**src/rtl/ps2_mouse_pkg.sv**
```systemverilog
// Shared constants and state encoding for the PS/2 mouse link controller.
// The helpers describe the fixed power-up handshake as a table over states.
package ps2_mouse_pkg;

   localparam logic [7:0] CMD_RESET     = 8'hFF;
   localparam logic [7:0] CMD_STREAM_EN = 8'hF4;
   localparam logic [7:0] RSP_ACK       = 8'hFA;
   localparam logic [7:0] RSP_BAT_OK    = 8'hAA;
   localparam logic [7:0] RSP_ID_STD    = 8'h00;

   typedef enum logic [3:0] {
      S_SEND_RST    = 4'd0,
      S_WAIT_TX_RST = 4'd1,
      S_WAIT_ACK0   = 4'd2,
      S_WAIT_BAT    = 4'd3,
      S_WAIT_ID     = 4'd4,
      S_SEND_EN     = 4'd5,
      S_WAIT_TX_EN  = 4'd6,
      S_WAIT_ACK1   = 4'd7,
      S_B0          = 4'd8,
      S_B1          = 4'd9,
      S_B2          = 4'd10,
      S_EMIT        = 4'd11
   } ms_state_t;

   // Response byte the device must return in each handshake wait state.
   function automatic logic [7:0] init_rsp(ms_state_t s);
      case (s)
         S_WAIT_BAT: return RSP_BAT_OK;
         S_WAIT_ID:  return RSP_ID_STD;
         default:    return RSP_ACK;
      endcase
   endfunction

   function automatic ms_state_t init_next(ms_state_t s);
      case (s)
         S_WAIT_ACK0: return S_WAIT_BAT;
         S_WAIT_BAT:  return S_WAIT_ID;
         S_WAIT_ID:   return S_SEND_EN;
         default:     return S_B0;
      endcase
   endfunction

   // States that wait on the device and therefore run the timeout timer.
   function automatic logic is_timed(ms_state_t s);
      return s inside {S_WAIT_TX_RST, S_WAIT_ACK0, S_WAIT_BAT, S_WAIT_ID,
                       S_WAIT_TX_EN, S_WAIT_ACK1, S_B1, S_B2};
   endfunction

endpackage

```
**src/rtl/ps2_mouse_master_ctrl_if.sv**
```systemverilog
// Byte-level link between the controller, the PS/2 tx/rx pair and the packet consumers.
interface ps2_mouse_master_ctrl_if;
   logic       send_byte;
   logic [7:0] byte_to_send;
   logic       byte_sent;
   logic       byte_ready;
   logic [7:0] byte_read;
   logic [1:0] byte_err;
   logic [7:0] mouse_status;
   logic [7:0] mouse_dx;
   logic [7:0] mouse_dy;
   logic       packet_valid;
   logic       init_done;

   modport master (
      output send_byte, byte_to_send, mouse_status, mouse_dx, mouse_dy, packet_valid, init_done,
      input  byte_sent, byte_ready, byte_read, byte_err
   );

   modport slave (
      input  send_byte, byte_to_send, mouse_status, mouse_dx, mouse_dy, packet_valid, init_done,
      output byte_sent, byte_ready, byte_read, byte_err
   );
endinterface

```
**src/rtl/ps2_timeout_timer.sv**
```systemverilog
// Response-wait timer: counts enabled cycles and flags expiry on the last one.
module ps2_timeout_timer #(
   parameter int TIMEOUT_CYCLES = 50_000_000,
   parameter int TCNT_W         = 26
) (
   input  logic clk_100M,
   input  logic reset,
   input  logic clear,
   input  logic enable,
   output logic expired
);

   localparam logic [TCNT_W-1:0] LAST = TCNT_W'(TIMEOUT_CYCLES - 1);

   logic [TCNT_W-1:0] cnt_q;

   assign expired = enable && (cnt_q == LAST);

   // Holds at LAST until the owner reacts; the owner always clears on expiry.
   always_ff @(posedge clk_100M or posedge reset) begin
      if (reset)                    cnt_q <= '0;
      else if (clear)               cnt_q <= '0;
      else if (enable && !expired)  cnt_q <= cnt_q + TCNT_W'(1);
   end

endmodule

```
**src/rtl/ps2_mouse_master_ctrl.sv**
```systemverilog
// PS/2 mouse link sequencer: power-up handshake, stream enable, 3-byte packet assembly.
// Packet outputs are registered so they change only as a complete, validated set.
module ps2_mouse_master_ctrl
   import ps2_mouse_pkg::*;
#(
   parameter int TIMEOUT_CYCLES = 50_000_000,
   parameter int TCNT_W         = 26
) (
   input  logic                     clk_100M,
   input  logic                     reset,
   ps2_mouse_master_ctrl_if.master  bus
);

   ms_state_t  state_q, state_d;
   logic       send_d;
   logic [7:0] tx_byte_d;
   logic       ld_b0, ld_b1, ld_b2, emit;
   logic       rx_ok;
   logic       tmr_clr, tmr_en, tmr_exp;
   logic [7:0] pkt_b0, pkt_b1, pkt_b2;

   assign rx_ok   = bus.byte_ready && (bus.byte_err == 2'd0);
   assign tmr_en  = is_timed(state_q);
   assign tmr_clr = (state_d != state_q) || bus.byte_ready;

   ps2_timeout_timer #(
      .TIMEOUT_CYCLES (TIMEOUT_CYCLES),
      .TCNT_W         (TCNT_W)
   ) u_tmr (
      .clk_100M (clk_100M),
      .reset    (reset),
      .clear    (tmr_clr),
      .enable   (tmr_en),
      .expired  (tmr_exp)
   );

   always_ff @(posedge clk_100M or posedge reset) begin
      if (reset) state_q <= S_SEND_RST;
      else       state_q <= state_d;
   end

   // A received byte is checked before expiry so a byte arriving on the last cycle wins.
   always_comb begin
      state_d   = state_q;
      send_d    = 1'b0;
      tx_byte_d = 8'h00;
      ld_b0     = 1'b0;
      ld_b1     = 1'b0;
      ld_b2     = 1'b0;
      emit      = 1'b0;
      case (state_q)
         S_SEND_RST: begin
            send_d    = 1'b1;
            tx_byte_d = CMD_RESET;
            state_d   = S_WAIT_TX_RST;
         end
         S_SEND_EN: begin
            send_d    = 1'b1;
            tx_byte_d = CMD_STREAM_EN;
            state_d   = S_WAIT_TX_EN;
         end
         S_WAIT_TX_RST, S_WAIT_TX_EN: begin
            if (bus.byte_sent)
               state_d = (state_q == S_WAIT_TX_RST) ? S_WAIT_ACK0 : S_WAIT_ACK1;
            else if (tmr_exp)
               state_d = S_SEND_RST;
         end
         S_WAIT_ACK0, S_WAIT_BAT, S_WAIT_ID, S_WAIT_ACK1: begin
            if (bus.byte_ready)
               state_d = (rx_ok && bus.byte_read == init_rsp(state_q)) ? init_next(state_q)
                                                                       : S_SEND_RST;
            else if (tmr_exp)
               state_d = S_SEND_RST;
         end
         S_B0: begin
            if (rx_ok && bus.byte_read[3]) begin
               ld_b0   = 1'b1;
               state_d = S_B1;
            end
         end
         S_B1, S_B2: begin
            if (rx_ok) begin
               ld_b1   = (state_q == S_B1);
               ld_b2   = (state_q == S_B2);
               state_d = (state_q == S_B1) ? S_B2 : S_EMIT;
            end else if (bus.byte_ready || tmr_exp) begin
               state_d = S_B0;
            end
         end
         S_EMIT: begin
            emit    = 1'b1;
            state_d = S_B0;
         end
         default: state_d = S_SEND_RST;
      endcase
   end

   always_ff @(posedge clk_100M or posedge reset) begin
      if (reset) begin
         bus.send_byte    <= 1'b0;
         bus.byte_to_send <= 8'h00;
         bus.packet_valid <= 1'b0;
         bus.mouse_status <= 8'h00;
         bus.mouse_dx     <= 8'h00;
         bus.mouse_dy     <= 8'h00;
         pkt_b0           <= 8'h00;
         pkt_b1           <= 8'h00;
         pkt_b2           <= 8'h00;
      end else begin
         bus.send_byte    <= send_d;
         bus.byte_to_send <= tx_byte_d;
         bus.packet_valid <= emit;
         if (ld_b0) pkt_b0 <= bus.byte_read;
         if (ld_b1) pkt_b1 <= bus.byte_read;
         if (ld_b2) pkt_b2 <= bus.byte_read;
         if (emit) begin
            bus.mouse_status <= pkt_b0;
            bus.mouse_dx     <= pkt_b1;
            bus.mouse_dy     <= pkt_b2;
         end
      end
   end

   assign bus.init_done = state_q inside {S_B0, S_B1, S_B2, S_EMIT};

endmodule

```
**src/flat_wrapper.sv**
```systemverilog
// flat-port wrapper written by rule: the top's interface ports become plain ports
module ps2_mouse_master_ctrl_flat import ps2_mouse_pkg::*;
#(
   parameter int TIMEOUT_CYCLES = 50_000_000,
   parameter int TCNT_W         = 26
)
  (clk_100M, reset, bus_send_byte, bus_byte_to_send, bus_mouse_status, bus_mouse_dx, bus_mouse_dy, bus_packet_valid, bus_init_done, bus_byte_sent, bus_byte_ready, bus_byte_read, bus_byte_err);
  ps2_mouse_master_ctrl_if bus_i ();
  input  logic clk_100M;
  input  logic reset;
  output wire logic [$bits(bus_i.send_byte)-1:0] bus_send_byte;
  output wire logic [$bits(bus_i.byte_to_send)-1:0] bus_byte_to_send;
  output wire logic [$bits(bus_i.mouse_status)-1:0] bus_mouse_status;
  output wire logic [$bits(bus_i.mouse_dx)-1:0] bus_mouse_dx;
  output wire logic [$bits(bus_i.mouse_dy)-1:0] bus_mouse_dy;
  output wire logic [$bits(bus_i.packet_valid)-1:0] bus_packet_valid;
  output wire logic [$bits(bus_i.init_done)-1:0] bus_init_done;
  input wire logic [$bits(bus_i.byte_sent)-1:0] bus_byte_sent;
  input wire logic [$bits(bus_i.byte_ready)-1:0] bus_byte_ready;
  input wire logic [$bits(bus_i.byte_read)-1:0] bus_byte_read;
  input wire logic [$bits(bus_i.byte_err)-1:0] bus_byte_err;
  assign bus_send_byte = bus_i.send_byte;
  assign bus_byte_to_send = bus_i.byte_to_send;
  assign bus_mouse_status = bus_i.mouse_status;
  assign bus_mouse_dx = bus_i.mouse_dx;
  assign bus_mouse_dy = bus_i.mouse_dy;
  assign bus_packet_valid = bus_i.packet_valid;
  assign bus_init_done = bus_i.init_done;
  assign bus_i.byte_sent = bus_byte_sent;
  assign bus_i.byte_ready = bus_byte_ready;
  assign bus_i.byte_read = bus_byte_read;
  assign bus_i.byte_err = bus_byte_err;
  ps2_mouse_master_ctrl #(.TIMEOUT_CYCLES(TIMEOUT_CYCLES), .TCNT_W(TCNT_W)) u_core (.clk_100M(clk_100M), .reset(reset), .bus(bus_i));
endmodule
```
**config.mk**
```make
export PLATFORM = ihp-sg13g2
export DESIGN_NAME = ps2_mouse_master_ctrl_flat
export DESIGN_NICKNAME = d
export VERILOG_FILES = /design/src/rtl/ps2_mouse_pkg.sv /design/src/rtl/ps2_mouse_master_ctrl_if.sv /design/src/rtl/ps2_timeout_timer.sv /design/src/rtl/ps2_mouse_master_ctrl.sv /design/src/flat_wrapper.sv
export SDC_FILE = /design/constraint.sdc
export NUM_CORES = 1
export LEC_CHECK = 0
export ABC_CLOCK_PERIOD_IN_PS = 2200
export BUFFER_PORTS_ARGS = -buffer_cell sg13g2_buf_2
export CAP_MARGIN = 10
export CORE_ASPECT_RATIO = 0.6
export CORE_MARGIN = 20
export CORE_UTILIZATION = 55
export DETAILED_ROUTE_END_ITERATION = 7
export PLACE_DENSITY = 0.79
export SETUP_SLACK_MARGIN = 0.3
export SYNTH_ARGS = -nofsm -noshare
export SYNTH_HDL_FRONTEND = slang
export SYNTH_SLANG_ARGS = --single-unit
export TNS_END_PERCENT = 10
```
**constraint.sdc**
```tcl
create_clock -name clk_100M -period 2.2 [get_ports clk_100M]
set_input_delay 0.22 -clock clk_100M [delete_from_list [all_inputs] [get_ports clk_100M]]
set_output_delay 0.22 -clock clk_100M [all_outputs]
set_load 0.05 [all_outputs]
```
**ihp-sg13g2_excerpts/config.mk**
```make
# Some lines of ihp-sg13g2/config.mk
# The design's config.mk overrides what is set with ?=.
export DONT_USE_CELLS += \
sg13g2_lgcp_1 \
sg13g2_sighold \
sg13g2_slgcp_1 \
sg13g2_dfrbp_2
export IO_PLACER_V ?= Metal2
export IO_PLACER_H ?= Metal3
export MIN_ROUTING_LAYER    ?= Metal2
export MAX_ROUTING_LAYER    ?= Metal5
```
**ihp-sg13g2_excerpts/tech.lef**
```lef
# Some lines of ihp-sg13g2/lef/sg13g2_tech.lef
LAYER Metal1
  TYPE ROUTING ;
  DIRECTION HORIZONTAL ;
  PITCH 0.42 ;
  WIDTH 0.16 ;
END Metal1
LAYER Metal2
  TYPE ROUTING ;
  DIRECTION VERTICAL ;
  PITCH 0.48 ;
  WIDTH 0.20 ;
END Metal2
LAYER Metal3
  TYPE ROUTING ;
  DIRECTION HORIZONTAL ;
  PITCH 0.42 ;
  WIDTH 0.20 ;
END Metal3
LAYER Metal4
  TYPE ROUTING ;
  DIRECTION VERTICAL ;
  PITCH 0.48 ;
  WIDTH 0.20 ;
END Metal4
LAYER Metal5
  TYPE ROUTING ;
  DIRECTION HORIZONTAL ;
  PITCH 0.42 ;
  WIDTH 0.20 ;
END Metal5
# Some lines of ihp-sg13g2/lef/sg13g2_stdcell.lef
SITE CoreSite
  CLASS CORE ;
  SIZE 0.48 BY 3.78 ;
END CoreSite
```
**ihp-sg13g2_excerpts/setRC.tcl**
```tcl
# Some lines of ihp-sg13g2/setRC.tcl
# Resistance in kohm and capacitance in pF, per um of wire. Final timing uses extracted values instead.
set_layer_rc -layer Metal2 -resistance 2.53519E-03 -capacitance 1.69121E-04
set_layer_rc -layer Metal3 -resistance 1.54329E-03 -capacitance 1.82832E-04
set_layer_rc -layer Metal4 -resistance 6.31424E-04 -capacitance 1.66454E-04
set_layer_rc -layer Metal5 -resistance 6.84051E-04 -capacitance 8.57431E-05
set_wire_rc -signal -resistance 2.07259E-03 -capacitance 1.73072E-04
set_wire_rc -clock -resistance 2.48603E-03 -capacitance 1.44812E-04
```
**ihp-sg13g2_excerpts/cells.lib**
```liberty
/* Parts of the Liberty data used for synthesis and timing (excerpt, values as in the source). It
   holds, for a selection of cell families, the type with the most total area after synthesis of run
   1. Some cells of the worst setup path after layout of run 1 are included. Some of that path's
   arcs have their delay table, with only the index points near the path's slews and loads. Of an
   arc's conditions, only those that set its delay on the path are kept. Everything else is left
   out. */
/* ihp-sg13g2/lib/sg13g2_stdcell_typ_1p20V_25C.lib */
library (sg13g2_stdcell_typ_1p20V_25C) {
  delay_model : table_lookup;
  capacitive_load_unit (1,pf);
  leakage_power_unit : "1pW";
  time_unit : "1ns";
  voltage_unit : "1V";
  input_threshold_pct_fall : 50;
  input_threshold_pct_rise : 50;
  nom_temperature : 25;
  nom_voltage : 1.2;
  output_threshold_pct_fall : 50;
  output_threshold_pct_rise : 50;
  slew_lower_threshold_pct_fall : 20;
  slew_lower_threshold_pct_rise : 20;
  slew_upper_threshold_pct_fall : 80;
  slew_upper_threshold_pct_rise : 80;
  operating_conditions (sg13g2_stdcell_typ_1p20V_25C) {
    process : 1;
    temperature : 25;
    voltage : 1.2;
  }
  lu_table_template (TIMING_DELAY_7x7ds1) {
    variable_1 : input_net_transition;
    variable_2 : total_output_net_capacitance;
  }
  cell (sg13g2_a221oi_1) {
    area : 14.5152;
    pin (Y) {
      direction : "output";
      function : "!((A1*A2)+(B1*B2)+C1)";
      timing () {
        related_pin : "A2";
        timing_sense : negative_unate;
        timing_type : combinational;
        when : "(A1 * B1 * !B2 * !C1)";
        cell_rise (TIMING_DELAY_7x7ds1) {
          index_1 ("0.0186, 0.0966");
          index_2 ("0.001, 0.0234");
          values ( \
            "0.118621, 0.318279", \
            "0.148888, 0.349803" \
          );
        }
      }
    }
    pin (A1) {
      direction : "input";
      capacitance : 0.00296655;
    }
    pin (A2) {
      direction : "input";
      capacitance : 0.00300247;
    }
    pin (B1) {
      direction : "input";
      capacitance : 0.00292453;
    }
    pin (B2) {
      direction : "input";
      capacitance : 0.00302059;
    }
    pin (C1) {
      direction : "input";
      capacitance : 0.0028559;
    }
  }
  cell (sg13g2_and2_1) {
    area : 9.072;
    cell_leakage_power : 137.61;
    pin (X) {
      direction : "output";
      function : "(A*B)";
      timing () {
        related_pin : "A";
        timing_sense : positive_unate;
        timing_type : combinational;
        cell_rise (TIMING_DELAY_7x7ds1) {
          index_1 ("0.0186, 0.0966");
          index_2 ("0.001, 0.0234");
          values ( \
            "0.0662975, 0.135082", \
            "0.0984872, 0.168245" \
          );
        }
      }
    }
    pin (A) {
      direction : "input";
      capacitance : 0.00254256;
    }
    pin (B) {
      direction : "input";
      capacitance : 0.00253612;
    }
  }
  cell (sg13g2_buf_1) {
    area : 7.2576;
    pin (X) {
      direction : "output";
      function : "A";
      timing () {
        related_pin : "A";
        timing_sense : positive_unate;
        timing_type : combinational;
        cell_rise (TIMING_DELAY_7x7ds1) {
          index_1 ("0.0186, 0.0966, 0.174");
          index_2 ("0.001, 0.0234, 0.039");
          values ( \
            "0.0497009, 0.115315, 0.158891", \
            "0.0829743, 0.149228, 0.192875", \
            "0.103788, 0.170779, 0.214343" \
          );
        }
      }
    }
    pin (A) {
      direction : "input";
      capacitance : 0.00226339;
    }
  }
  cell (sg13g2_dfrbpq_1) {
    area : 48.9888;
    cell_leakage_power : 510.516;
    pin (Q) {
      direction : "output";
      function : "IQ";
    }
    pin (CLK) {
      direction : "input";
      capacitance : 0.00276968;
    }
    pin (D) {
      direction : "input";
      capacitance : 0.00141962;
    }
    pin (RESET_B) {
      direction : "input";
      capacitance : 0.00508666;
    }
    ff (IQ,IQN) {
      clear : "RESET_B'";
      clocked_on : "CLK";
      next_state : "D";
    }
  }
  cell (sg13g2_mux2_1) {
    area : 18.144;
    cell_leakage_power : 246.339;
    pin (X) {
      direction : "output";
      function : "(!S*A0)+(S*A1)";
    }
    pin (A0) {
      direction : "input";
      capacitance : 0.00278055;
    }
    pin (A1) {
      direction : "input";
      capacitance : 0.00288461;
    }
    pin (S) {
      direction : "input";
      capacitance : 0.00505031;
    }
  }
  cell (sg13g2_nand2_1) {
    area : 7.2576;
    cell_leakage_power : 81.2456;
    pin (Y) {
      direction : "output";
      function : "!(A*B)";
    }
    pin (A) {
      direction : "input";
      capacitance : 0.00288593;
    }
    pin (B) {
      direction : "input";
      capacitance : 0.00297812;
    }
  }
  cell (sg13g2_nand2b_1) {
    area : 9.072;
    pin (Y) {
      direction : "output";
      function : "!(!A_N*B)";
      timing () {
        related_pin : "B";
        timing_sense : negative_unate;
        timing_type : combinational;
        cell_fall (TIMING_DELAY_7x7ds1) {
          index_1 ("0.0186, 0.0966, 0.174");
          index_2 ("0.001, 0.0234");
          values ( \
            "0.0378554, 0.132506", \
            "0.0611691, 0.167966", \
            "0.0754259, 0.198831" \
          );
        }
      }
    }
    pin (A_N) {
      direction : "input";
      capacitance : 0.00224218;
    }
    pin (B) {
      direction : "input";
      capacitance : 0.00302537;
    }
  }
  cell (sg13g2_nor4_2) {
    area : 21.7728;
    pin (Y) {
      direction : "output";
      function : "!(A+B+C+D)";
      timing () {
        related_pin : "C";
        timing_sense : negative_unate;
        timing_type : combinational;
        cell_rise (TIMING_DELAY_7x7ds1) {
          index_1 ("0.0186, 0.0966, 0.174");
          index_2 ("0.001, 0.0468, 0.078");
          values ( \
            "0.0914896, 0.366506, 0.550948", \
            "0.115165, 0.392629, 0.577629", \
            "0.13108, 0.416917, 0.602156" \
          );
        }
      }
    }
    pin (A) {
      direction : "input";
      capacitance : 0.00575888;
    }
    pin (B) {
      direction : "input";
      capacitance : 0.00571716;
    }
    pin (C) {
      direction : "input";
      capacitance : 0.00567206;
    }
    pin (D) {
      direction : "input";
      capacitance : 0.00553397;
    }
  }
  cell (sg13g2_xnor2_1) {
    area : 14.5152;
    cell_leakage_power : 194.767;
    pin (Y) {
      direction : "output";
      function : "!(A^B)";
    }
    pin (A) {
      direction : "input";
      capacitance : 0.00562179;
    }
    pin (B) {
      direction : "input";
      capacitance : 0.00508831;
    }
  }
}
```
The excerpt's cells in the synthesized netlist of run 1
{"cell": "dfrbpq_1", "count": 81, "area_um2": 3968.1}
{"cell": "mux2_1", "count": 49, "area_um2": 889.1}
{"cell": "xnor2_1", "count": 19, "area_um2": 275.8}
{"cell": "and2_1", "count": 29, "area_um2": 263.1}
{"cell": "nand2_1", "count": 22, "area_um2": 159.7}
{"cell": "buf_1", "count": 10, "area_um2": 72.6}
{"cell": "nand2b_1", "count": 6, "area_um2": 54.4}
{"cell": "a221oi_1", "count": 3, "area_um2": 43.5}
{"cell": "nor4_2", "count": 1, "area_um2": 21.8}
{"cell": "types not in the excerpt (21)", "count": 110, "area_um2": 1119.4}
{"cell": "total", "count": 330, "area_um2": 6867.4}

Slew, load and delay along the final worst setup path of run 1
Extracted parasitics: loads include the wires, and delays are computed at the effective capacitance, not at the whole load.
{"block": "layout_launch", "path_kind": "flip-flop to flip-flop", "launch_clk_at_ns": 0.2863}
{"cell": "dfrbpq_1", "arc": "CLK to Q", "edges": "rise to rise", "input_wire_delay_ns": 0.0000, "input_slew_ns": 0.0285, "fanout": 7, "load_cap_pF": 0.0305, "arc_delay_ns": 0.2459, "out_arrival_ns": 0.5322}
{"cell": "buf_1", "arc": "A to X", "edges": "rise to rise", "input_wire_delay_ns": 0.0004, "input_slew_ns": 0.1293, "fanout": 7, "load_cap_pF": 0.0345, "arc_delay_ns": 0.1889, "out_arrival_ns": 0.7216}
{"cell": "nand2b_1", "arc": "B to Y", "edges": "rise to fall", "input_wire_delay_ns": 0.0002, "input_slew_ns": 0.1463, "fanout": 4, "load_cap_pF": 0.0212, "arc_delay_ns": 0.1759, "out_arrival_ns": 0.8977}
{"cell": "nor4_2", "arc": "C to Y", "edges": "fall to rise", "input_wire_delay_ns": 0.0002, "input_slew_ns": 0.1460, "fanout": 1, "load_cap_pF": 0.0122, "arc_delay_ns": 0.1947, "out_arrival_ns": 1.0925}
{"cell": "a22oi_1", "arc": "B2 to Y", "edges": "rise to fall", "input_wire_delay_ns": 0.0002, "input_slew_ns": 0.1676, "fanout": 2, "load_cap_pF": 0.0096, "arc_delay_ns": 0.1234, "out_arrival_ns": 1.2161}
{"cell": "nor2b_1", "arc": "B_N to Y", "edges": "fall to fall", "input_wire_delay_ns": 0.0001, "input_slew_ns": 0.1025, "fanout": 1, "load_cap_pF": 0.0044, "arc_delay_ns": 0.1022, "out_arrival_ns": 1.3184}
{"cell": "a221oi_1", "arc": "A2 to Y", "edges": "fall to rise", "input_wire_delay_ns": 0.0000, "input_slew_ns": 0.0346, "fanout": 1, "load_cap_pF": 0.0064, "arc_delay_ns": 0.1734, "out_arrival_ns": 1.4919}
{"cell": "buf_2", "arc": "A to X", "edges": "rise to rise", "input_wire_delay_ns": 0.0001, "input_slew_ns": 0.1482, "fanout": 7, "load_cap_pF": 0.0282, "arc_delay_ns": 0.1524, "out_arrival_ns": 1.6444}
{"cell": "buf_1", "arc": "A to X", "edges": "rise to rise", "input_wire_delay_ns": 0.0005, "input_slew_ns": 0.0697, "fanout": 5, "load_cap_pF": 0.0179, "arc_delay_ns": 0.1213, "out_arrival_ns": 1.7661}
{"cell": "buf_2", "arc": "A to X", "edges": "rise to rise", "input_wire_delay_ns": 0.0002, "input_slew_ns": 0.0812, "fanout": 7, "load_cap_pF": 0.0262, "arc_delay_ns": 0.1250, "out_arrival_ns": 1.8913}
{"cell": "and2_1", "arc": "A to X", "edges": "rise to rise", "input_wire_delay_ns": 0.0003, "input_slew_ns": 0.0641, "fanout": 1, "load_cap_pF": 0.0039, "arc_delay_ns": 0.0941, "out_arrival_ns": 1.9857}
{"block": "layout_capture", "arrival_time_ns": 1.9857, "required_ns": 2.3706, "setup_slack_ns": 0.3848}

==> qor.tcl, run 1 <==
set qor(crit_path_start_kind) {flip-flop}
set qor(tap_cells) 0
set qor(synth_flop_cell) {dfrbpq_1}
set qor(timing.final.setup_violations) 0
set qor(postRouteAntennaNets) 0
set qor(ys_top_cells_by_area) {dfrbpq_1 58%, mux2_1 13%, xnor2_1 4.0%, and2_1 3.8%, nand2_1 2.3%}
set qor(cts_root_buffer) {buf_8}
set qor(groute.usage.overall_pct) 7.10
set qor(place.gp.congestion) 0.554
set qor(power.static_leakage_uw) 0.295
set qor(initialDrtViolationCount) 99
set qor(nNetsFinal) 430
set qor(finalClockSkew_ns) 0.00420
set qor(worst_vdd_ir_uv) 6340
set qor(worst-endpoint-required_ns) 2.37
set qor(synth_compound_area_share_pct) 3.09
set qor(num_vias) 2686
set qor(routed_wire_length_per_instance_um) 28.1
set qor(slew_of_the_pin_with_the_lowest_slew_margin_ns) 0.487
set qor(yosysSeqAreaShare_pct) 57.8
set qor(clk_transition_reported_paths_ns) 0.03
set qor(grt_max_degree) 17
set qor(antenna-diode-count) 0
set qor(worstPathCellList) {buf_1, nand2b_1, nor4_2, a22oi_1, nor2b_1, a221oi_1, buf_2, buf_1, buf_2, and2_1}
set qor(first_global_vias) 2821
set qor(grt_overflow_total) 0
set qor(worstPathMaxFanout) 7
set qor(max_stage_delay_ns) 0.25
set qor(syn_area_mm2) 0.00687
set qor(place_hpwl_um) 8910
set qor(core-area_mm2) 0.0120
set qor(worstHoldPathType) {input pin to flip-flop}
set qor(achievable_freq_mhz) 551
set qor(numPortBuffers) 48
set qor(post-synth-top-area-fraction_pct) 57.8
set qor(drt-total-wl_um) 12100
set qor(h-tree-depth) 4
set qor(result_of_the_run) {complete, but fails checks}
set qor(route.detailed.vias_per_inst) 6.26
set qor(syn_area_per_cell_um2) 20.8
set qor(die_area_mm2) 0.0233
set qor(synth_largest_area_cell) {dfrbpq_1}
set qor(drt_drc_violations_left) 0
set qor(period_minus_slack_ns) 1.82
set qor(cts_buf_count) 17
set qor(core.rowCount) 22
set qor(synth.distinct_cells) 30
set qor(grt_setup_unrepaired) {no}
set qor(muxShareOfSynthArea_pct) 12.9
set qor(power_density_mw_per_mm2) 626
set qor(tns_ns) 0
set qor(critical_path_arrival_ns) 1.99
set qor(cts.sink_count) 81
set qor(cp.buffers_inverters) 4
set qor(synthXorXnorAreaFrac_pct) 5.50
set qor(ys.warnings.count) 1
set qor(largest_family_of_logic_cells_by_synthesized_area) {simple AND/OR/NAND/NOR gates}
set qor(final_util_pct) 69.0
set qor(timing.final.crit_share_pct) 82.5
set qor(critPathSlowestCell) {dfrbpq_1}
set qor(synth_most_common_cell) {dfrbpq_1}
set qor(worstSetupPathType) {flip-flop to flip-flop}
set qor(failed_checks) {fanout limit}
set qor(grt_pass1_wl_um) 18600
set qor(max_cap_violations) 0
set qor(io_pins) 49
set qor(clock_tree.buffer_depth) 2
set qor(crit_path_end_kind) {flip-flop}
set qor(family_of_cells_with_the_greatest_summed_delay_on_the_critical_path) {buffers and inverters}
set qor(drive_gt1_share_pct) 18.2
set qor(drv_slew) 0
set qor(worst_slew_margin_rel_pct) 80.6
set qor(worstSkewPairLatency_ns) 0.29
set qor(r2r_slack_ns) 0.38
set qor(timing.final.hold_violations) 0
set qor(drt_pass1_iterations) 4
set qor(yosys-top-cells-count) {81 x dfrbpq_1, 49 x mux2_1, 29 x and2_1}
set qor(syn-instance-count) 330
set qor(initial_standard_cell_utilization_of_the_core_pct) 57.3
set qor(synth_fp_nets) 344
set qor(cts_tree) {done}
set qor(die-width_um) 184
set qor(ys_ff_latch) 81
set qor(antenna_found_initial) 0
set qor(fillers) 518
set qor(area_growth_syn_to_layout_pct) 20.3
set qor(die_h_um) 127
set qor(pins_over_their_fanout_limit) 1
set qor(yosys.area_share.simple_pct) 17.5
==> per-layer routing <==
metal | vias to the layer above | track usage, % | wire (µm)
Metal3 | 68 | 13.1 | 6090
Metal5 | - | 0 | 65
Metal1 | 1394 | - | -
Metal2 | 1214 | 15.5 | 5680
Metal4 | 10 | 0 | 234
==> power breakdown <==
part | internal [µW] | switching [µW]
sequential | 2550 | 147
combinational | 343 | 540
clock | 1110 | 489
total | 4000 | 1180
==> per-stage QoR <==
step | power (µW) | hold WS (ns) | setup slack, ns | cell area (µm²) | std cells
6_report | 5180 | 0.162 | 0.385 | 8260 | 429
4_1_cts | 5200 | 0.147 | 0.344 | 8190 | 425
2_1_floorplan | 3320 | 0.285 | 0.368 | 6870 | 330
5_1_grt | 5320 | 0.129 | 0.296 | 8260 | 429
3_3_place_gp | 3570 | 0.298 | 0.439 | 7340 | 390
3_5_place_dp | 3590 | 0.306 | 0.303 | 7340 | 390
==> flip-flops by register name, indices dropped and copies added, names as in the netlist <==
register	count
u_core.state_q	4
u_core.bus.mouse_status	8
u_core.bus.mouse_dy	8
u_core.bus.mouse_dx	8
u_core.bus.packet_valid	1
u_core.pkt_b1	8
u_core.bus.byte_to_send	2
u_core.u_tmr.cnt_q	26
u_core.pkt_b2	8
u_core.pkt_b0	8
==> logic make-up (layout without fill, tap and decap cells) <==
group | count (synthesis) | in the layout
buf+inv | 25 | 124
compound gates | 19 | 19
simple gates | 130 | 130
mux | 49 | 49
flops | 81 | 81
xor+xnor | 26 | 26
==> path summary, 6_finish.rpt <==
kind,startpoint,end,cells past startpoint
setup reg to reg,u_core.state_q[1],u_core.u_tmr.cnt_q[23],10
max in group asynchronous,reset,u_core.u_tmr.cnt_q[23],5
hold / removal,bus_byte_read[0],u_core.pkt_b2[0],2
hold reg to reg,u_core.bus.mouse_dy[4],u_core.bus.mouse_dy[4],1
setup / recovery,u_core.state_q[1],u_core.u_tmr.cnt_q[23],10
min in group asynchronous,reset,u_core.bus.mouse_status[5],3
==> cell usage in the layout (no fill, tap or decap) <==
cell	n
or3_1	4
a221oi_1	3
and3_1	4
buf_1	31
a21oi_1	4
buf_16	16
nor2_1	19
and4_1	3
xor2_1	7
nor2_2	1
or2_1	1
nand2_1	22
nand2b_1	6
and2_1	29
nor4_1	7
a21oi_2	1
nor2b_2	1
dfrbpq_2	1
buf_4	1
and4_2	1
buf_8	1
mux2_1	49
a21o_1	4
a22oi_1	2
nand4_1	8
nor2b_1	3
nor3_1	6
buf_2	52
nor4_2	3
nand3_1	12
dfrbpq_1	80
inv_1	23
xnor2_1	19
o21ai_1	5
==> timing repair <==
item,4_1_cts,5_1_grt
setup buffers,3,4
gates resized for setup,0,9
pin swaps,0,2
endpoints found under the setup margin,7,15
hold buffers,0,0
==> layout make-up <==
class,instances,area (µm²),share of cell area [%]
clock buffers,17,749,9.07
clock inverters,15,81.6,0.988
repair buffers,84,711,8.61
flip-flops and latches,81,3970,48.0
inverters,8,43.5,0.527
multi-input cells,224,2710,32.8
No activity file was read; power rests on OpenSTA's default activity.
==> run 2: changes to the inputs <==
--- a/config.mk
+++ b/config.mk
@@ -5,14 +5,15 @@
 export SDC_FILE = /design/constraint.sdc
 export NUM_CORES = 1
 export LEC_CHECK = 0
-export ABC_CLOCK_PERIOD_IN_PS = 2200
+export ABC_AREA = 1
+export ABC_CLOCK_PERIOD_IN_PS = 1650
 export BUFFER_PORTS_ARGS = -buffer_cell sg13g2_buf_2
 export CAP_MARGIN = 10
 export CORE_ASPECT_RATIO = 0.6
 export CORE_MARGIN = 20
-export CORE_UTILIZATION = 55
+export CORE_UTILIZATION = 52
 export DETAILED_ROUTE_END_ITERATION = 7
-export PLACE_DENSITY = 0.79
+export PLACE_DENSITY = 0.78
 export SETUP_SLACK_MARGIN = 0.3
 export SYNTH_ARGS = -nofsm -noshare
 export SYNTH_HDL_FRONTEND = slang
==> constraint.sdc (replaced) <==
create_clock -name clk_100M -period 1.65 [get_ports clk_100M]
set_input_delay 0.165 -clock clk_100M [delete_from_list [all_inputs] [get_ports clk_100M]]
set_output_delay 0.165 -clock clk_100M [all_outputs]
set_load 0.05 [all_outputs]
==> run 2 against run 1 <==
Against the previous run: flip-flop and latch count unchanged; final area grew 13%; the flow finishes with violations (fanout limit, setup timing); first-iteration DRC count up 60%; synthesized cell count up 26%; via count up 29%; clock skew fell by 0.00061 ns; combinational power grew 65%; power grew 25%; global-route usage up 0.66 points; sequential share of layout area fell by 5.5 points; register-to-register slack worse by 0.53 ns; non-clock buffer count rose by 87.
==> qor.tcl, run 2 <==
set qor(result_of_the_run) {complete, but fails checks}
set qor(failed_checks) {fanout limit, setup timing}
set qor(core-area_mm2) 0.0129
set qor(crit_path_end_kind) {flip-flop}
set qor(drt_pass1_iterations) 4
set qor(slew_of_the_pin_with_the_lowest_slew_margin_ns) 0.463
set qor(timing.final.setup_violations) 26
set qor(cts.sink_count) 81
set qor(finalClockSkew_ns) 0.00359
set qor(tap_cells) 0
set qor(ys_ff_latch) 81
set qor(cts_root_buffer) {buf_8}
set qor(place.gp.congestion) 0.508
set qor(groute.usage.overall_pct) 7.76
set qor(nNetsFinal) 605
set qor(worst_vdd_ir_uv) 9320
set qor(antenna_found_initial) 0
set qor(critical_path_arrival_ns) 1.96
set qor(whs_ns) 0.0556
set qor(fillers) 542
set qor(worst-endpoint-required_ns) 1.82
set qor(worstSetupPathType) {flip-flop to flip-flop}
set qor(syn_area_per_cell_um2) 16.7
set qor(synth_most_common_cell) {dfrbpq_1}
set qor(numPortBuffers) 48
set qor(syn_area_mm2) 0.00696
set qor(worstHoldPathType) {input pin to flip-flop}
set qor(ys_top_cells_by_area) {dfrbpq_1 57%, nand2_1 7.1%, mux2_1 5.7%, nor2_1 4.7%, o21ai_1 3.8%}
set qor(place_hpwl_um) 10100
set qor(final_area_mm2) 0.00935
set qor(die_h_um) 130
set qor(synth.distinct_cells) 31
set qor(area_growth_syn_to_layout_pct) 34.3
set qor(initial_standard_cell_utilization_of_the_core_pct) 53.8
set qor(synth_largest_area_cell) {dfrbpq_1}
set qor(period_minus_slack_ns) 1.80
set qor(clock_tree.buffer_depth) 2
set qor(timing.final.crit_share_pct) 109
set qor(h-tree-depth) 4
set qor(power.static_leakage_uw) 0.299
set qor(synth_flop_cell) {dfrbpq_1}
set qor(grt_overflow_total) 0
set qor(layout_commonest_cell) {buf_1}
set qor(io_pins) 49
set qor(worst_slew_margin_rel_pct) 81.5
set qor(final_util_pct) 72.3
set qor(antenna-diode-count) 0
set qor(core.rowCount) 23
set qor(drt-total-wl_um) 14500
set qor(route.detailed.vias_per_inst) 5.74
set qor(drt_drc_violations_left) 0
set qor(pins_over_their_fanout_limit) 1
set qor(routed_wire_length_per_instance_um) 24.1
set qor(cts_buf_count) 17
set qor(grt_pass1_wl_um) 22100
set qor(placed_cell_area_mm2) 0.00796
set qor(timing.final.hold_violations) 0
set qor(fin_ws_ns) -0.146
set qor(postRouteAntennaNets) 0
set qor(final_cell_mix) {107 x buf_1, 77 x dfrbpq_1, 57 x inv_1, 57 x nand2_1, 56 x buf_2}
set qor(drive_gt1_share_pct) 24.5
set qor(max_cap_violations) 0
set qor(num_vias) 3468
set qor(largest-register) {u_core.u_tmr.cnt_q}
set qor(ys.warnings.count) 1
set qor(yosys-top-cells-count) {81 x dfrbpq_1, 68 x nand2_1, 45 x nor2_1}
set qor(initialDrtViolationCount) 158
set qor(max_reg_flops) 26
set qor(cts_tree) {done}
set qor(die_area_mm2) 0.0245
set qor(achievable_freq_mhz) 557
set qor(drv_slew) 0
set qor(post-synth-top-area-fraction_pct) 57.0
set qor(grt_max_degree) 17
set qor(grt_setup_unrepaired) {yes}
set qor(first_global_vias) 3523
set qor(worstSkewPairLatency_ns) 0.29
set qor(power_density_mw_per_mm2) 692
set qor(synth_fp_nets) 431
set qor(holdBufCountCts) 0
set qor(die-width_um) 189
set qor(worstPathMaxFanout) 8
set qor(yosysSeqAreaShare_pct) 57.0
set qor(clk_transition_reported_paths_ns) 0.03
set qor(crit_path_start_kind) {flip-flop}
set qor(syn-instance-count) 417
[run 2: changes by cell type in the layout (fill, tap and decap cells not counted), sizes merged, moves of 8 or more]
cell / delta
buf: +87
nand2: +52
inv: +41
nor2: +31
and2: -28
mux2: -27
o21ai: +24
nor3: +15
a21oi: +12
nand3: +12
xnor2: -12
nor4: -8
[run 2: power breakdown]
part | switching (µW) | internal [µW] | total [µW]
combinational | 896 | 565 | 1460
clock | 677 | 1480 | 2150
sequential | 61.0 | 2790 | 2850
total | 1630 | 4830 | 6470
[run 2: final timing paths]
| check | slack (ns) | to | cells after the start | startpoint |
|---|---|---|---|---|
| worst max-delay path | -0.15 | u_core.u_tmr.cnt_q[17] | 15 | u_core.u_tmr.cnt_q[23] |
| worst min-delay path | 0.06 | u_core.pkt_b2[7] | 3 | bus_byte_read[7] |
| worst max register to register | -0.15 | u_core.u_tmr.cnt_q[17] | 15 | u_core.u_tmr.cnt_q[23] |
| worst min register to register | 0.30 | u_core.bus.mouse_status[3] | 2 | u_core.pkt_b0[3] |
| max in group asynchronous | 1.03 | u_core.bus.mouse_dy[5] | 4 | reset |
| min in group asynchronous | 0.11 | u_core.pkt_b0[7] | 2 | reset |
[run 2: repair_timing]
| action | in CTS | in global routing |
|---|---|---|
| setup buffers | 22 | 10 |
| gates resized for setup | 35 | 30 |
| pin swaps | 17 | 13 |
| endpoints found under the setup margin | 55 | 64 |
[run 2: cell type report]
cell class	instances	area [µm²]	share of cell area, %
sequential	81	3980	42.5
inverter	49	287	3.07
clock buffer	17	749	8.01
multi-input combinational	271	2790	29.9
clock inverter	15	81.6	0.873
timing repair buffer	171	1460	15.7
[run 2: critical path: stages (launching register included)]
cell and delay (ns):
dfrbpq_1 0.20, inv_1 0.07, nor3_1 0.14, nand3_1 0.13, nor2_2 0.10, nand2_2 0.11
nand3_1 0.08, nand2_1 0.07, nand2_1 0.04, nand3_1 0.13, xnor2_1 0.14, buf_1 0.11
nor2b_2 0.12, buf_8 0.10, nand2_2 0.06, o21ai_1 0.08
[run 2: cell families after synthesis]
kind of cell | after synthesis | share of synthesized area, %
simple gates | 191 | 23.0
mux | 22 | 5.73
xor+xnor | 9 | 1.88
compound gates | 49 | 6.57
flops | 81 | 57.0
buf+inv | 65 | 5.79
[run 2: layer usage]
metal	track usage (%)	wire (µm)
Metal2	18.2	7250
Metal3	13.4	6840
Metal4	0	446
Metal5	0	3
[run 2: metrics by stage]
step | TNS [ns] | total power, µW | setup WS [ns] | std cells
floorplan | 0 | 3590 | 0.124 | 417
global placement | -1.87 | 3950 | -0.106 | 540
detailed placement | -2.55 | 3980 | -0.139 | 540
CTS | -0.403 | 6280 | -0.0468 | 594
global route | -5.51 | 6670 | -0.272 | 604
finish | -2.35 | 6470 | -0.146 | 604
==> run 3: changes to the inputs <==
==> constraint.sdc (replaced) <==
create_clock -name clk_100M -period 1.65 [get_ports clk_100M]
set_input_delay 0 -clock clk_100M [delete_from_list [all_inputs] [get_ports clk_100M]]
set_output_delay 0 -clock clk_100M [all_outputs]
set_load 0.05 [all_outputs]
==> run 3 against run 2 <==
Against the previous run: the flow still finishes with violations (fanout limit, setup timing); flip-flop and latch count unchanged; clock power about the same; clock-buffer cell count unchanged; setup slack improved by 0.028 ns; first-iteration DRC count decreased by 1.9%; non-clock buffer count decreased by 8; routed wire length decreased by 3.2%; clock skew about the same; global-route usage increased by 0.055 points; power decreased by 2.0%; via count about the same; critical endpoint is now u_core.u_tmr.cnt_q[4]; largest cell class unchanged; highest routed layer unchanged.
==> qor.tcl, run 3 (same netlist as run 2, synthesis figures left out) <==
set qor(result_of_the_run) {complete, but fails checks}
set qor(failed_checks) {fanout limit, setup timing}
set qor(period_minus_slack_ns) 1.77
set qor(timing.final.crit_share_pct) 107
set qor(worstSkewPairLatency_ns) 0.29
set qor(die_h_um) 130
set qor(worstPathMaxFanout) 5
set qor(crit_path_start_kind) {flip-flop}
set qor(die_area_mm2) 0.0245
set qor(worstHoldEndpoint) {u_core.pkt_b0[6]}
set qor(place.gp.congestion) 0.509
set qor(timing.final.setup_violations) 26
set qor(grt_pass1_wl_um) 22100
set qor(antenna_found_initial) 0
set qor(postRouteAntennaNets) 0
set qor(share_of_total_power_in_sequential_cells_pct) 44.9
set qor(power_frac_clock_pct) 33.7
set qor(dpl.cell_count) 535
set qor(antenna-diode-count) 0
set qor(tns_ns) -2.36
set qor(cts_tree) {done}
set qor(worst_r2r_startpoint) {u_core.state_q[1]}
set qor(cts_root_buffer) {buf_8}
set qor(launch_instance_of_the_worst_min_delay_path) {bus_byte_read[3]}
set qor(die-width_um) 189
set qor(num_vias) 3467
set qor(drt-total-wl_um) 14100
set qor(drt_drc_violations_left) 0
set qor(cts_buf_count) 17
set qor(sw_frac_of_total_pct) 25.0
set qor(fin_ws_ns) -0.118
set qor(core-area_mm2) 0.0129
set qor(critical_path_arrival_ns) 1.93
set qor(slew_of_the_pin_with_the_lowest_slew_margin_ns) 0.236
set qor(layout_commonest_cell) {buf_1}
set qor(core.rowCount) 23
set qor(h-tree-depth) 4
set qor(worstSetupPathType) {flip-flop to flip-flop}
set qor(initialDrtViolationCount) 155
set qor(first_global_vias) 3539
set qor(final-seq-area_mm2) 0.00398
set qor(drv_slew) 0
set qor(share_comb_of_total_power_pct) 21.4
set qor(p_switching_uw) 1590
set qor(route.detailed.vias_per_inst) 5.82
set qor(final_cell_mix) {92 x buf_1, 77 x dfrbpq_1, 59 x nand2_1, 57 x inv_1, 56 x buf_2}
set qor(grt_max_degree) 17
set qor(fillers) 571
set qor(worstHoldPathType) {input pin to flip-flop}
set qor(rr_worst_depth) 16
set qor(placed_cell_area_mm2) 0.00792
set qor(cell_internal_pwr_uw) 4750
set qor(power_density_mw_per_mm2) 684
set qor(pins_over_their_fanout_limit) 1
set qor(placement.setup.worst_slack_ns) -0.224
set qor(grt_overflow_total) 0
set qor(final_cell_count_no_fill) 596
set qor(timing.final.hold_violations) 0
set qor(final_area_mm2) 0.00928
set qor(r2r_endpoint) {u_core.u_tmr.cnt_q[4]}
set qor(max_reg_flops) 26
set qor(worst_vdd_ir_uv) 7370
set qor(grt_setup_unrepaired) {yes}
set qor(nNetsFinal) 597
set qor(drt_pass1_iterations) 4
set qor(achievable_freq_mhz) 566
set qor(area_growth_syn_to_layout_pct) 33.2
set qor(worst-endpoint-required_ns) 1.81
set qor(drive_gt1_share_pct) 22.7
set qor(finalClockSkew_ns) 0.00338
set qor(io_pins) 49
set qor(initial_standard_cell_utilization_of_the_core_pct) 53.8
set qor(multi_input_comb_area_mm2) 0.00275
set qor(power.static_leakage_uw) 0.299
set qor(min_delay_path_depth) 5
set qor(worst_slew_margin_rel_pct) 90.6
set qor(max_cap_violations) 0
set qor(routed_wire_length_per_instance_um) 23.6
set qor(place_hpwl_um) 10200
set qor(clk_transition_reported_paths_ns) 0.03
set qor(numPortBuffers) 48
set qor(clock_tree.buffer_depth) 2
set qor(largest-register) {u_core.u_tmr.cnt_q}
set qor(groute.usage.overall_pct) 7.82
set qor(tap_cells) 0
set qor(cts.sink_count) 81
set qor(r2r_slack_ns) -0.12
set qor(crit_path_end_kind) {flip-flop}
-- run 3: changes by cell type in the layout (fill, tap and decap cells not counted), sizes merged --
| cell | change |
|---|---|
| buf | -20 |
| dlygate4sd3 | +12 |
-- run 3: area by class of cell --
type | count | share of cell area, %
clock buffers | 17 | 8.08
inverters | 49 | 3.09
clock inverters | 15 | 0.880
flip-flops and latches | 81 | 42.9
repair buffers | 163 | 15.5
multi-input cells | 271 | 29.6
-- run 3: power by group through the flow --
stage	Combinational (µW)	Sequential (µW)	Clock, µW
after global placement	1080	2860	0
after floorplan	675	2910	0
after global routing	1440	2860	2230
after detailed placement	1100	2870	0
after CTS	1270	2850	2160
final	1360	2850	2130
-- run 3: worst max-delay path by stage --
stage                      start                endpoint  slack [ns]  cells after the start
6_report       u_core.state_q[1]   u_core.u_tmr.cnt_q[4]       -0.12                     16
5_1_grt        u_core.state_q[1]  u_core.u_tmr.cnt_q[14]       -0.26                     14
3_5_place_dp   u_core.state_q[1]  u_core.u_tmr.cnt_q[16]       -0.22                     16
3_3_place_gp   u_core.state_q[1]  u_core.u_tmr.cnt_q[16]       -0.14                     17
2_1_floorplan  u_core.state_q[1]  u_core.u_tmr.cnt_q[15]        0.12                     13
4_1_cts        u_core.state_q[1]   u_core.u_tmr.cnt_q[7]       -0.06                     14
-- run 3: per-stage QoR --
stage	power [µW]	utilization [%]	hold slack [ns]
final	6340	71.7	0.125
after global routing	6530	71.7	0.103
after CTS	6280	70.9	0.0859
after detailed placement	3970	61.2	0.201
after global placement	3950	61.2	0.191
after floorplan	3590	-	0.0994
-- run 3: worst max-delay path, cell delays in order (launching register included) --
cell and delay, ns:
dfrbpq_2 0.22, buf_2 0.11, nand2_2 0.09, o21ai_1 0.12, buf_1 0.09, buf_1 0.06
buf_1 0.08, inv_1 0.05, a21oi_2 0.07, nor2_2 0.06, buf_1 0.08, nand3_1 0.07
nand2_2 0.06, nor2b_2 0.08, nand3_1 0.17, buf_2 0.16, nor3_2 0.08
-- run 3: metal layers --
metal	vias to the layer above	wire length [µm]	part of all wire, %	global-route usage, %
Metal4	4	335	2.4	0.0180
Metal1	1766	-	-	-
Metal3	90	6780	48	13.8
Metal5	-	7	0.050	0
Metal2	1607	6950	49	17.8
-- run 3: what timing repair did --
item                                    4_1_cts  5_1_grt
pin swaps                                    11       14
setup buffers                                12        5
gates resized for setup                      30       15
endpoints found under the setup margin       52       38
hold buffers                                 12        0
endpoints found under the hold margin        23        0
